===== src/rtl/radix4_seq_multiplier_pkg.sv =====
// Shared constants and state encoding for the radix-4 sequential multiplier.
package radix4_seq_multiplier_pkg;

    localparam int unsigned DIGIT_W = 2;
    localparam int unsigned DPROD_W = 4;

    typedef enum logic [1:0] {
        IDLE = 2'd0,
        BUSY = 2'd1,
        DONE = 2'd2
    } state_t;

endpackage


===== src/rtl/digit_mul2x2.sv =====
// Combinational 2x2 unsigned multiplier: AND partial products folded by two half adders.
module digit_mul2x2
    import radix4_seq_multiplier_pkg::*;
(
    input  logic [DIGIT_W-1:0] i_a,
    input  logic [DIGIT_W-1:0] i_b,
    output logic [DPROD_W-1:0] o_p
);

    logic w_pp00;
    logic w_pp01;
    logic w_pp10;
    logic w_pp11;
    logic w_s1;
    logic w_c1;
    logic w_s2;
    logic w_c2;

    assign w_pp00 = i_a[0] & i_b[0];
    assign w_pp01 = i_a[1] & i_b[0];
    assign w_pp10 = i_a[0] & i_b[1];
    assign w_pp11 = i_a[1] & i_b[1];

    // Weight-2 column, then its carry joins the weight-4 partial product.
    assign w_s1 = w_pp01 ^ w_pp10;
    assign w_c1 = w_pp01 & w_pp10;
    assign w_s2 = w_pp11 ^ w_c1;
    assign w_c2 = w_pp11 & w_c1;

    assign o_p = {w_c2, w_s2, w_s1, w_pp00};

endmodule


===== src/rtl/radix4_seq_multiplier.sv =====
// Unsigned WIDTH x WIDTH multiplier that accumulates one 2x2 digit product per cycle,
// with valid/ready handshakes on the operand and result sides.
module radix4_seq_multiplier
    import radix4_seq_multiplier_pkg::*;
#(
    parameter int unsigned WIDTH = 8
) (
    input  logic               clk,
    input  logic               rst,
    input  logic               in_valid,
    output logic               in_ready,
    input  logic [WIDTH-1:0]   a,
    input  logic [WIDTH-1:0]   b,
    output logic               out_valid,
    input  logic               out_ready,
    output logic [2*WIDTH-1:0] p
);

    localparam int unsigned D     = WIDTH / 2;
    localparam int unsigned CNT_W = (D > 1) ? $clog2(D) : 1;
    localparam logic [CNT_W-1:0] LAST = CNT_W'(D - 1);

    state_t             r_state;
    state_t             w_state_next;
    logic [WIDTH-1:0]   r_a;
    logic [WIDTH-1:0]   r_b;
    logic [CNT_W-1:0]   r_i;
    logic [CNT_W-1:0]   r_j;
    logic [2*WIDTH-1:0] r_acc;

    logic               w_accept;
    logic               w_last;
    logic [DIGIT_W-1:0] w_a_dig;
    logic [DIGIT_W-1:0] w_b_dig;
    logic [DPROD_W-1:0] w_dprod;
    logic [CNT_W+1:0]   w_shamt;
    logic [2*WIDTH-1:0] w_term;

    assign w_accept = in_valid && (r_state == IDLE);
    assign w_last   = (r_i == LAST) && (r_j == LAST);

    assign w_a_dig = DIGIT_W'(r_a >> {r_i, 1'b0});
    assign w_b_dig = DIGIT_W'(r_b >> {r_j, 1'b0});

    digit_mul2x2 u_digit_mul (
        .i_a (w_a_dig),
        .i_b (w_b_dig),
        .o_p (w_dprod)
    );

    // Digit weights are 4^(i+j), i.e. a left shift by 2*(i+j).
    assign w_shamt = {({1'b0, r_i} + {1'b0, r_j}), 1'b0};
    assign w_term  = (2*WIDTH)'(w_dprod) << w_shamt;

    always_comb begin
        w_state_next = r_state;
        unique case (r_state)
            IDLE:    if (in_valid)  w_state_next = BUSY;
            BUSY:    if (w_last)    w_state_next = DONE;
            DONE:    if (out_ready) w_state_next = IDLE;
            default:                w_state_next = IDLE;
        endcase
    end

    always_ff @(posedge clk) begin
        if (rst) begin
            r_state <= IDLE;
            r_a     <= '0;
            r_b     <= '0;
            r_i     <= '0;
            r_j     <= '0;
            r_acc   <= '0;
        end else begin
            r_state <= w_state_next;
            if (w_accept) begin
                r_a   <= a;
                r_b   <= b;
                r_i   <= '0;
                r_j   <= '0;
                r_acc <= '0;
            end else if (r_state == BUSY) begin
                r_acc <= r_acc + w_term;
                if (r_j == LAST) begin
                    r_j <= '0;
                    r_i <= r_i + CNT_W'(1);
                end else begin
                    r_j <= r_j + CNT_W'(1);
                end
            end
        end
    end

    assign in_ready  = (r_state == IDLE);
    assign out_valid = (r_state == DONE);
    assign p         = r_acc;

endmodule


===== config.mk =====
export PLATFORM = ihp-sg13g2
export DESIGN_NAME = radix4_seq_multiplier
export DESIGN_NICKNAME = d
export VERILOG_FILES = /design/src/rtl/radix4_seq_multiplier_pkg.sv /design/src/rtl/digit_mul2x2.sv /design/src/rtl/radix4_seq_multiplier.sv
export SDC_FILE = /design/constraint.sdc
export NUM_CORES = 1
export LEC_CHECK = 0
export BUFFER_PORTS_ARGS = -buffer_cell sg13g2_buf_2
export CAP_MARGIN = 15
export CORE_UTILIZATION = 55
export CTS_BUF_LIST = sg13g2_buf_16
export DETAILED_ROUTE_END_ITERATION = 12
export PLACE_DENSITY_LB_ADDON = 0.08
export SETUP_SLACK_MARGIN = 0.3
export SLEW_MARGIN = 40
export SYNTH_ARGS = -nofsm -noshare
export SYNTH_HDL_FRONTEND = slang
export SYNTH_SLANG_ARGS = --single-unit
export TNS_END_PERCENT = 10

===== constraint.sdc =====
create_clock -name clk -period 4.05 [get_ports clk]
set_clock_uncertainty 0.15 [all_clocks]
set_input_delay 0.2025 -clock clk [delete_from_list [all_inputs] [get_ports clk]]
set_output_delay 0.2025 -clock clk [all_outputs]
set_load 0.1 [all_outputs]

==> impl_metrics.yaml, run 1 <==
status:
  status: "finished clean"
timing:
  final-setup-viol-count: 0
  max_slew_margin_pct: 86.9
  max_freq_mhz: 317
  fin_crit_sh_pct: 77.8
  hold_violations: 0
  fin_crit_ns: 3.15
  drv_fanout: 0
  rsz0062_at_grt: "false"
  tightest_slew_ns: 0.328
  setup_tns_ns: 0
  maxSlewViolCount: 0
global_routing:
  overflow: 0
  grt_max_degree: 9
  first_global_vias: 2698
  antenna_found_initial: 0
  grt_usage_pct: 7.86
  grt_pass1_wl_mm: 16.2
clock_tree:
  cts_buffers: 9
  ctsHoldBuffers: 0
  cts-root-buf: "buf_16"
  clockBufferDepth: 2
  cts_resized: 0
  cts_setup_buffers: 0
  htreeDepth: 3
  clkSlewWorstSetupHoldPaths_ns: 0.02
  cts.sinks: 38
  clk_latency_ns: 0.16
  cts_tree: "built"
synthesis:
  synth.avg_cell_area_um2: 14.2
  synthCells: 388
  synthDistinctLibCells: 37
  mappedNetlistArea_mm2: 0.00552
  ys_ff_latch: 38
  synthTopCellsByCount: "nand2_1 (54), nor2_1 (39), dfrbpq_1 (38), a21oi_1 (37), and2_1 (19)"
  ys_seq_area_share_pct: 33.7
  synth_top_area_share_pct: 33.7
  synth-warning-count: 1
  yosysTopAreaCell: "dfrbpq_1"
  synth_area_leaders: "dfrbpq_1 (34%), nand2_1 (7.1%), a21oi_1 (6.1%)"
  synth_most_common_cell: "nand2_1"
  synth_ff_type: "dfrbpq_1"
pwr:
  combPwrFrac_pct: 6.0
  power.total_mw: 1.04
  peakVddDrop_uv: 4880
  power.density_mw_per_mm2: 164
  p_sw_mw: 0.175
  p_seq_share_pct: 50.7
  p_leak_nw: 247
  clkPwrFrac_pct: 43.3
  swShare_pct: 16.8
  intPower_mw: 0.869
worst_setup_path:
  arrival_ns: 3.05
  r2r_setup_slack_ns: 0.90
  cp-end-kind: "register"
  crit_required_ns: 3.94
  crit_fanout: 8
  path_class: "reg -> reg"
  cp-start-kind: "register"
placement:
  place_congestion: 0.491
  place_inst: 453
  port_buffers: 37
  place_hpwl_mm: 8.08
die:
  ios: 38
  num_rows: 26
  dieArea_mm2: 0.0183
  die_y_um: 135
  core_area_mm2: 0.00981
  start_util_pct: 56.3
  die_w_um: 135
  num_tap_cells: 0
finish:
  syn2layout_area_growth_pct: 15.2
  diodes: 0
  drive_gt1_share_pct: 12.5
  final_cells: 464
  fill_cells: 524
  fin_nets: 484
worst_hold_path:
  hp-class: "in -> reg"
routing:
  post-route-drc-count: 0
  drt_iter0_markers: 178
  post_drt_wl_per_cell_um: 22.1
  antenna_left: 0
  totalWireLength_mm: 10.3
  via_count: 2769
  firstDrtPassIters: 4
  viasPerCell: 5.97
run:
  cap_violations: 0
## critical path: stages, from the launching register on
cell      delay, ns
dfrbpq_1       0.27
buf_1          0.24
mux4_1         0.20
and2_1         0.16
buf_1          0.16
or3_1          0.16
nand3_1        0.11
and3_1         0.13
a221oi_1       0.23
a21oi_2        0.12
o21ai_1        0.29
a221oi_1       0.23
or3_1          0.21
and4_1         0.11
nor3_2         0.10
mux2_1         0.17
## final cells by class
cell class / instances / area [um^2] / share of cell area (%)
clock buffer: 9 / 408 / 6.41
clock inverter: 2 / 10.9 / 0.171
inverter: 12 / 65.3 / 1.03
multi-input combinational: 312 / 3290 / 51.7
timing repair buffer: 53 / 452 / 7.10
sequential: 38 / 1860 / 29.2
tie: 38 / 276 / 4.33
## per-layer routing
| metal | routed length, um | share of wire (%) | GRT usage, % | up-vias |
|---|---|---|---|---|
| Metal1 | - | - | - | 1485 |
| Metal2 | 5330 | 52 | 19.2 | 1226 |
| Metal3 | 4610 | 45 | 12.8 | 56 |
| Metal4 | 309 | 3.0 | 0.129 | 2 |
| Metal5 | 19 | 0.19 | 0 | - |
## layout by cell type, fill, tap and decap left out, drive strengths merged, types with 6 or more instances in the layout
cell type and count:
a21oi 42, a221oi 10, a22oi 9, and2 19, and3 11, buf 62, dfrbpq 38, inv 14
mux2 11, nand2 57, nand2b 7, nand3 10, nor2 41, nor2b 7, nor3 6, o21ai 17
or3 7, tiehi 38, xnor2 14, xor2 14
## power by group through the flow
stage	logic [mW]	clock network (mW)	registers, mW
final	0.0623	0.453	0.529
after floorplan	0.0463	0	0.531
after detailed placement	0.0618	0	0.533
after global placement	0.0608	0	0.533
after CTS	0.0619	0.460	0.529
after global routing	0.0692	0.475	0.530
## flip-flops by register name, summed over array words and instances, names as in the netlist
name     cells
p           16
r_a          8
r_b          8
r_i          2
r_j          2
r_state      2
## final timing paths
path	start	to	cells after the start
worst max register to register	r_j[1]	p[14]	15
worst min-delay path	rst	r_state[0]	2
worst max-delay path	r_j[1]	p[14]	15
worst min register to register	r_a[3]	r_a[3]	2
## cells by family after synthesis
kind of cell,Yosys count,share of synthesized area (%)
buf+inv,37,6.57
other cells,1,0.131
flops,38,33.7
simple gates,186,30.1
mux,15,6.37
xor+xnor,28,7.36
compound gates,83,15.7
## metrics by stage
step	hold slack [ns]	utilization, %	cell area (um^2)	setup WS, ns
after floorplan	0.127	-	5790	1.55
after global routing	0.0444	64.9	6360	0.666
final	0.0449	64.9	6360	0.898
after detailed placement	0.146	60.6	5950	0.995
after global placement	0.142	60.6	5950	1.13
after CTS	0.0355	64.9	6360	0.934
No activity file was read; power rests on OpenSTA's default activity.
==> run 2: changes to the inputs <==
--- a/config.mk
+++ b/config.mk
@@ -5,9 +5,10 @@
 export SDC_FILE = /design/constraint.sdc
 export NUM_CORES = 1
 export LEC_CHECK = 0
+export ABC_AREA = 1
 export BUFFER_PORTS_ARGS = -buffer_cell sg13g2_buf_2
 export CAP_MARGIN = 15
-export CORE_UTILIZATION = 55
+export CORE_UTILIZATION = 53
 export CTS_BUF_LIST = sg13g2_buf_16
 export DETAILED_ROUTE_END_ITERATION = 12
 export PLACE_DENSITY_LB_ADDON = 0.08
==> constraint.sdc (replaced) <==
create_clock -name clk -period 2.8 [get_ports clk]
set_clock_uncertainty 0.15 [all_clocks]
set_input_delay 0.14 -clock clk [delete_from_list [all_inputs] [get_ports clk]]
set_output_delay 0.14 -clock clk [all_outputs]
set_load 0.1 [all_outputs]
==> impl_metrics.yaml, run 2 <==
status:
  status: "finished with violations"
  violations: "negative setup slack"
timing:
  max_slew_margin_pct: 89.6
  hold_violations: 0
  tightest_slew_ns: 0.260
  setup_slack_ns: -0.0683
  fin_crit_sh_pct: 102
  rsz0062_at_grt: "true"
  fin_crit_ns: 2.87
  drv_fanout: 0
  maxSlewViolCount: 0
  final-setup-viol-count: 2
  whs_ns: 0.0281
  max_freq_mhz: 349
synthesis:
  mappedNetlistArea_mm2: 0.00485
  synthCells: 379
  synthDistinctLibCells: 27
  ys_ff_latch: 38
  yosysTopAreaCell: "dfrbpq_1"
  synthTopCellsByCount: "nand2_1 (53), inv_1 (45), a21oi_1 (44), nor2_1 (41), dfrbpq_1 (38)"
  synth_ff_type: "dfrbpq_1"
  synth_top_area_share_pct: 38.4
  synth.avg_cell_area_um2: 12.8
  synth_most_common_cell: "nand2_1"
  synth_area_leaders: "dfrbpq_1 (38%), a21oi_1 (8.2%), nand2_1 (7.9%)"
  ys_seq_area_share_pct: 38.4
  synth-warning-count: 1
global_routing:
  grt_pass1_wl_mm: 17.4
  antenna_found_initial: 0
  overflow: 0
  grt_usage_pct: 8.87
  first_global_vias: 3022
  grt_max_degree: 9
clock_tree:
  clk_latency_ns: 0.16
  cts-root-buf: "buf_16"
  clockBufferDepth: 2
  cts.sinks: 38
  htreeDepth: 3
  clkSlewWorstSetupHoldPaths_ns: 0.02
  cts_tree: "built"
  cts_buffers: 9
finish:
  final_cells: 556
  regArea_mm2: 0.00187
  syn2layout_area_growth_pct: 37.3
  stdcell_area_mm2: 0.00666
  fin_nets: 576
  diodes: 0
  drive_gt1_share_pct: 22.1
  mostFrequentLayoutCell: "buf_1"
  multi_input_area_mm2: 0.00261
  final_cell_mix: "buf_1 (87), buf_2 (49), inv_1 (44)"
  largest_register_ffs: 16
  fill_cells: 381
die:
  die_y_um: 131
  dieArea_mm2: 0.0171
  ios: 38
  core_area_mm2: 0.00862
  start_util_pct: 56.2
  die_w_um: 131
  num_rows: 24
  num_tap_cells: 0
worst_setup_path:
  cp-start-kind: "register"
  worst-path-stages: 31
  crit_family: "buffers and inverters"
  r2r_setup_slack_ns: -0.07
  r2r.worst_path.cells: 31
  crit_required_ns: 2.69
  cpPeakStageDelay_ns: 0.23
  startpoint: "r_i[1]"
  cp_common_cell: "buf_1"
  r2r_end: "p[4]"
  crit_fanout: 5
  cp-end-kind: "register"
  critPathSlowestCell: "nand4_1"
  reg2reg_from: "r_i[1]"
  arrival_ns: 2.76
  critPathBufInv: 16
  worstSetupEndpoint: "p[4]"
  path_class: "reg -> reg"
routing:
  drt_iter0_markers: 200
  via_count: 3002
  totalWireLength_mm: 10.8
  post_drt_wl_per_cell_um: 19.5
  viasPerCell: 5.40
  post-route-drc-count: 0
  firstDrtPassIters: 4
  antenna_left: 0
placement:
  place_congestion: 0.482
  preCtsSetupSlack_ns: 0.0509
  dpl_cell_area_mm2: 0.00543
  place_hpwl_mm: 6.65
  port_buffers: 37
  place_inst: 462
pwr:
  p_leak_nw: 171
  power.density_mw_per_mm2: 246
  peakVddDrop_uv: 3040
run:
  cap_violations: 0
worst_hold_path:
  hp-class: "in -> reg"
  hold_depth: 3
run 2: metal layers:
metal / share of wire, % / track usage [%] / wire, um
Metal2: 51 / 23.1 / 5510
Metal4: 7.7 / 0.818 / 837
Metal3: 41 / 13.0 / 4470
Metal5: 0 / 0 / 0
run 2: stage by stage:
| step | total power [mW] | setup TNS (ns) | utilization [%] |
|---|---|---|---|
| CTS | 1.63 | 0 | 76.1 |
| global route | 1.69 | -0.730 | 77.2 |
| finish | 1.64 | -0.121 | 77.2 |
| floorplan | 0.922 | 0 | - |
| detailed placement | 0.964 | 0 | 63.0 |
| global placement | 0.960 | 0 | 63.0 |
run 2: report_power, final:
part | internal (mW) | switching (mW)
Clock | 0.468 | 0.184
Sequential | 0.776 | 0.0156
Combinational | 0.0600 | 0.131
Total | 1.30 | 0.331
run 2: area by class of cell:
type,count,share of cell area [%]
Tie cell,38,4.14
Sequential cell,38,28.1
Timing Repair Buffer,141,17.8
Multi-Input combinational cell,278,39.2
Inverter,50,4.47
Clock buffer,9,6.13
Clock inverter,2,0.163
run 2: worst min path at each step:
stage	start	end	slack, ns
finish	out_ready	r_state[1]	0.03
global route	b[4]	r_b[4]	0.02
CTS	out_ready	r_state[1]	0.02
detailed placement	rst	r_state[1]	0.12
global placement	rst	r_state[0]	0.12
floorplan	rst	r_state[0]	0.04
run 2: kinds of logic (layout without fill, tap and decap cells):
family | count (synthesis) | count (layout) | share of synthesized area, %
buf+inv | 62 | 202 | 9.61
compound gates | 84 | 84 | 16.1
flops | 38 | 38 | 38.4
xor+xnor | 14 | 14 | 4.19
mux | 1 | 1 | 0.374
simple gates | 179 | 179 | 31.2
other cells | 1 | 38 | 0.150
run 2: repair_timing:
action / in CTS / in global routing
hold endpoints to repair: 2 / 0
setup buffers: 73 / 9
resized for setup: 37 / 15
setup endpoints to repair: 4 / 9
hold buffers: 1 / 0
pin swaps: 16 / 9
run 2: tightest hold or removal path, cell delays in order:
cell      delay [ns]
buf_2           0.05
nand2b_1        0.06
a21oi_1         0.05
==> run 3: changes to the inputs <==
==> constraint.sdc (replaced) <==
create_clock -name clk -period 2.8 [get_ports clk]
set_clock_uncertainty 0.15 [all_clocks]
set_input_delay 0.28 -clock clk [delete_from_list [all_inputs] [get_ports clk]]
set_output_delay 0.28 -clock clk [all_outputs]
set_load 0.1 [all_outputs]
==> impl_metrics.yaml, run 3 (same netlist as run 2, synthesis figures left out) <==
status:
  status: "finished with violations"
  violations: "negative setup slack"
timing:
  rsz0062_at_grt: "true"
  setup_tns_ns: -0.339
  tightest_slew_ns: 0.247
  drv_fanout: 0
  fin_crit_sh_pct: 105
  fin_crit_ns: 2.94
  setup_slack_ns: -0.144
  max_slew_margin_pct: 90.2
  hold_violations: 0
  max_freq_mhz: 340
  maxSlewViolCount: 0
  final-setup-viol-count: 6
pwr:
  p_sw_mw: 0.337
  p_seq_share_pct: 48.1
  clkPwrFrac_pct: 39.6
  combPwrFrac_pct: 12.3
  p_leak_nw: 167
  swShare_pct: 20.5
  peakVddDrop_uv: 2990
  power.density_mw_per_mm2: 245
  intPower_mw: 1.31
global_routing:
  grt_max_degree: 9
  first_global_vias: 2885
  overflow: 0
  antenna_found_initial: 0
  grt_usage_pct: 8.85
  grt_pass1_wl_mm: 17.2
routing:
  post_drt_wl_per_cell_um: 19.6
  antenna_left: 0
  firstDrtPassIters: 4
  drt_iter0_markers: 223
  viasPerCell: 5.44
  post-route-drc-count: 0
  totalWireLength_mm: 11.3
  via_count: 3118
worst_setup_path:
  arrival_ns: 2.83
  cp_common_cell: "buf_1"
  cp-end-kind: "register"
  cpPeakStageDelay_ns: 0.23
  crit_required_ns: 2.69
  critPathSlowestCell: "dfrbpq_2"
  cp-start-kind: "register"
  path_class: "reg -> reg"
  crit_fanout: 6
finish:
  utilization_pct: 77.9
  drive_gt1_share_pct: 18.7
  largest_register_ffs: 16
  diodes: 0
  fin_nets: 593
  syn2layout_area_growth_pct: 38.5
  stdcell_area_mm2: 0.00672
  mostFrequentLayoutCell: "buf_1"
  final_cell_mix: "buf_1 (113), inv_1 (45), nand2_1 (44)"
die:
  num_rows: 24
  die_y_um: 131
  core_area_mm2: 0.00862
  num_tap_cells: 0
  start_util_pct: 56.2
  die_w_um: 131
  dieArea_mm2: 0.0171
  ios: 38
clock_tree:
  clkSlewWorstSetupHoldPaths_ns: 0.02
  cts_buffers: 9
  cts-root-buf: "buf_16"
  cts.sinks: 38
  clockBufferDepth: 2
  htreeDepth: 3
  clk_latency_ns: 0.16
  cts_tree: "built"
placement:
  dpl_cell_area_mm2: 0.00542
  place_hpwl_mm: 6.53
  place_congestion: 0.480
  port_buffers: 37
  preCtsSetupSlack_ns: 0.0241
run:
  cap_violations: 0
worst_hold_path:
  hp-class: "in -> reg"
run 3: cell types whose count changed in the layout (fill, tap and decap cells not counted), moves of 2 or more:
cell,delta
nor2_2,-3
buf_1,+26
nor2_1,+3
inv_2,-2
buf_2,-7
run 3: metrics by stage:
| step | power [mW] | hold slack (ns) | std cells |
|---|---|---|---|
| finish | 1.65 | 0.0965 | 573 |
| global route | 1.69 | 0.0878 | 573 |
| CTS | 1.64 | 0.0861 | 562 |
| detailed placement | 0.963 | 0.130 | 460 |
| global placement | 0.959 | 0.127 | 460 |
| floorplan | 0.922 | 0.116 | 416 |
run 3: critical path: cells and delay by family, from the launching register on:
kind / cells / cell delay, ns
buffers and inverters: 16 / 1.20
AND/OR/NAND/NOR: 9 / 0.80
XOR/XNOR: 2 / 0.29
flip-flops: 1 / 0.23
AO/OA/AOI/OAI: 2 / 0.18
run 3: cell type report:
class                   count  area (um^2)
multi-input cells         278         2580
fillers                   379         1900
flip-flops and latches     38         1870
repair buffers            158         1270
clock buffers               9          408
inverters                  50          299
tie cells                  38          276
clock inverters             2         10.9
run 3: what timing repair did:
item	CTS	global route
setup buffers	91	11
hold buffers	0	0
setup endpoints to repair	5	10
gates cloned	0	0
resized for setup	25	8
pin swaps	12	10
run 3: power by group through the flow:
stage / Clock, mW / Sequential, mW / Combinational (mW)
after global routing: 0.681 / 0.796 / 0.218
after CTS: 0.657 / 0.792 / 0.188
after global placement: 0 / 0.795 / 0.164
after detailed placement: 0 / 0.796 / 0.167
final: 0.653 / 0.792 / 0.203
after floorplan: 0 / 0.830 / 0.0924
run 3: path summary, 6_finish.rpt:
kind,startpoint,to,slack [ns],cells past startpoint
worst max-delay path,r_i[0],p[5],-0.14,29
worst min-delay path,rst,r_state[1],0.1,2
worst max register to register,r_i[0],p[5],-0.14,29
worst min register to register,r_b[7],r_b[7],0.13,2
run 3: per-layer routing:
metal,vias up,GRT usage [%],routed length [um]
Metal4,4,0.900,1160
Metal2,1356,23.6,5570
Metal1,1593,-,-
Metal3,165,12.4,4480
Metal5,-,0,42
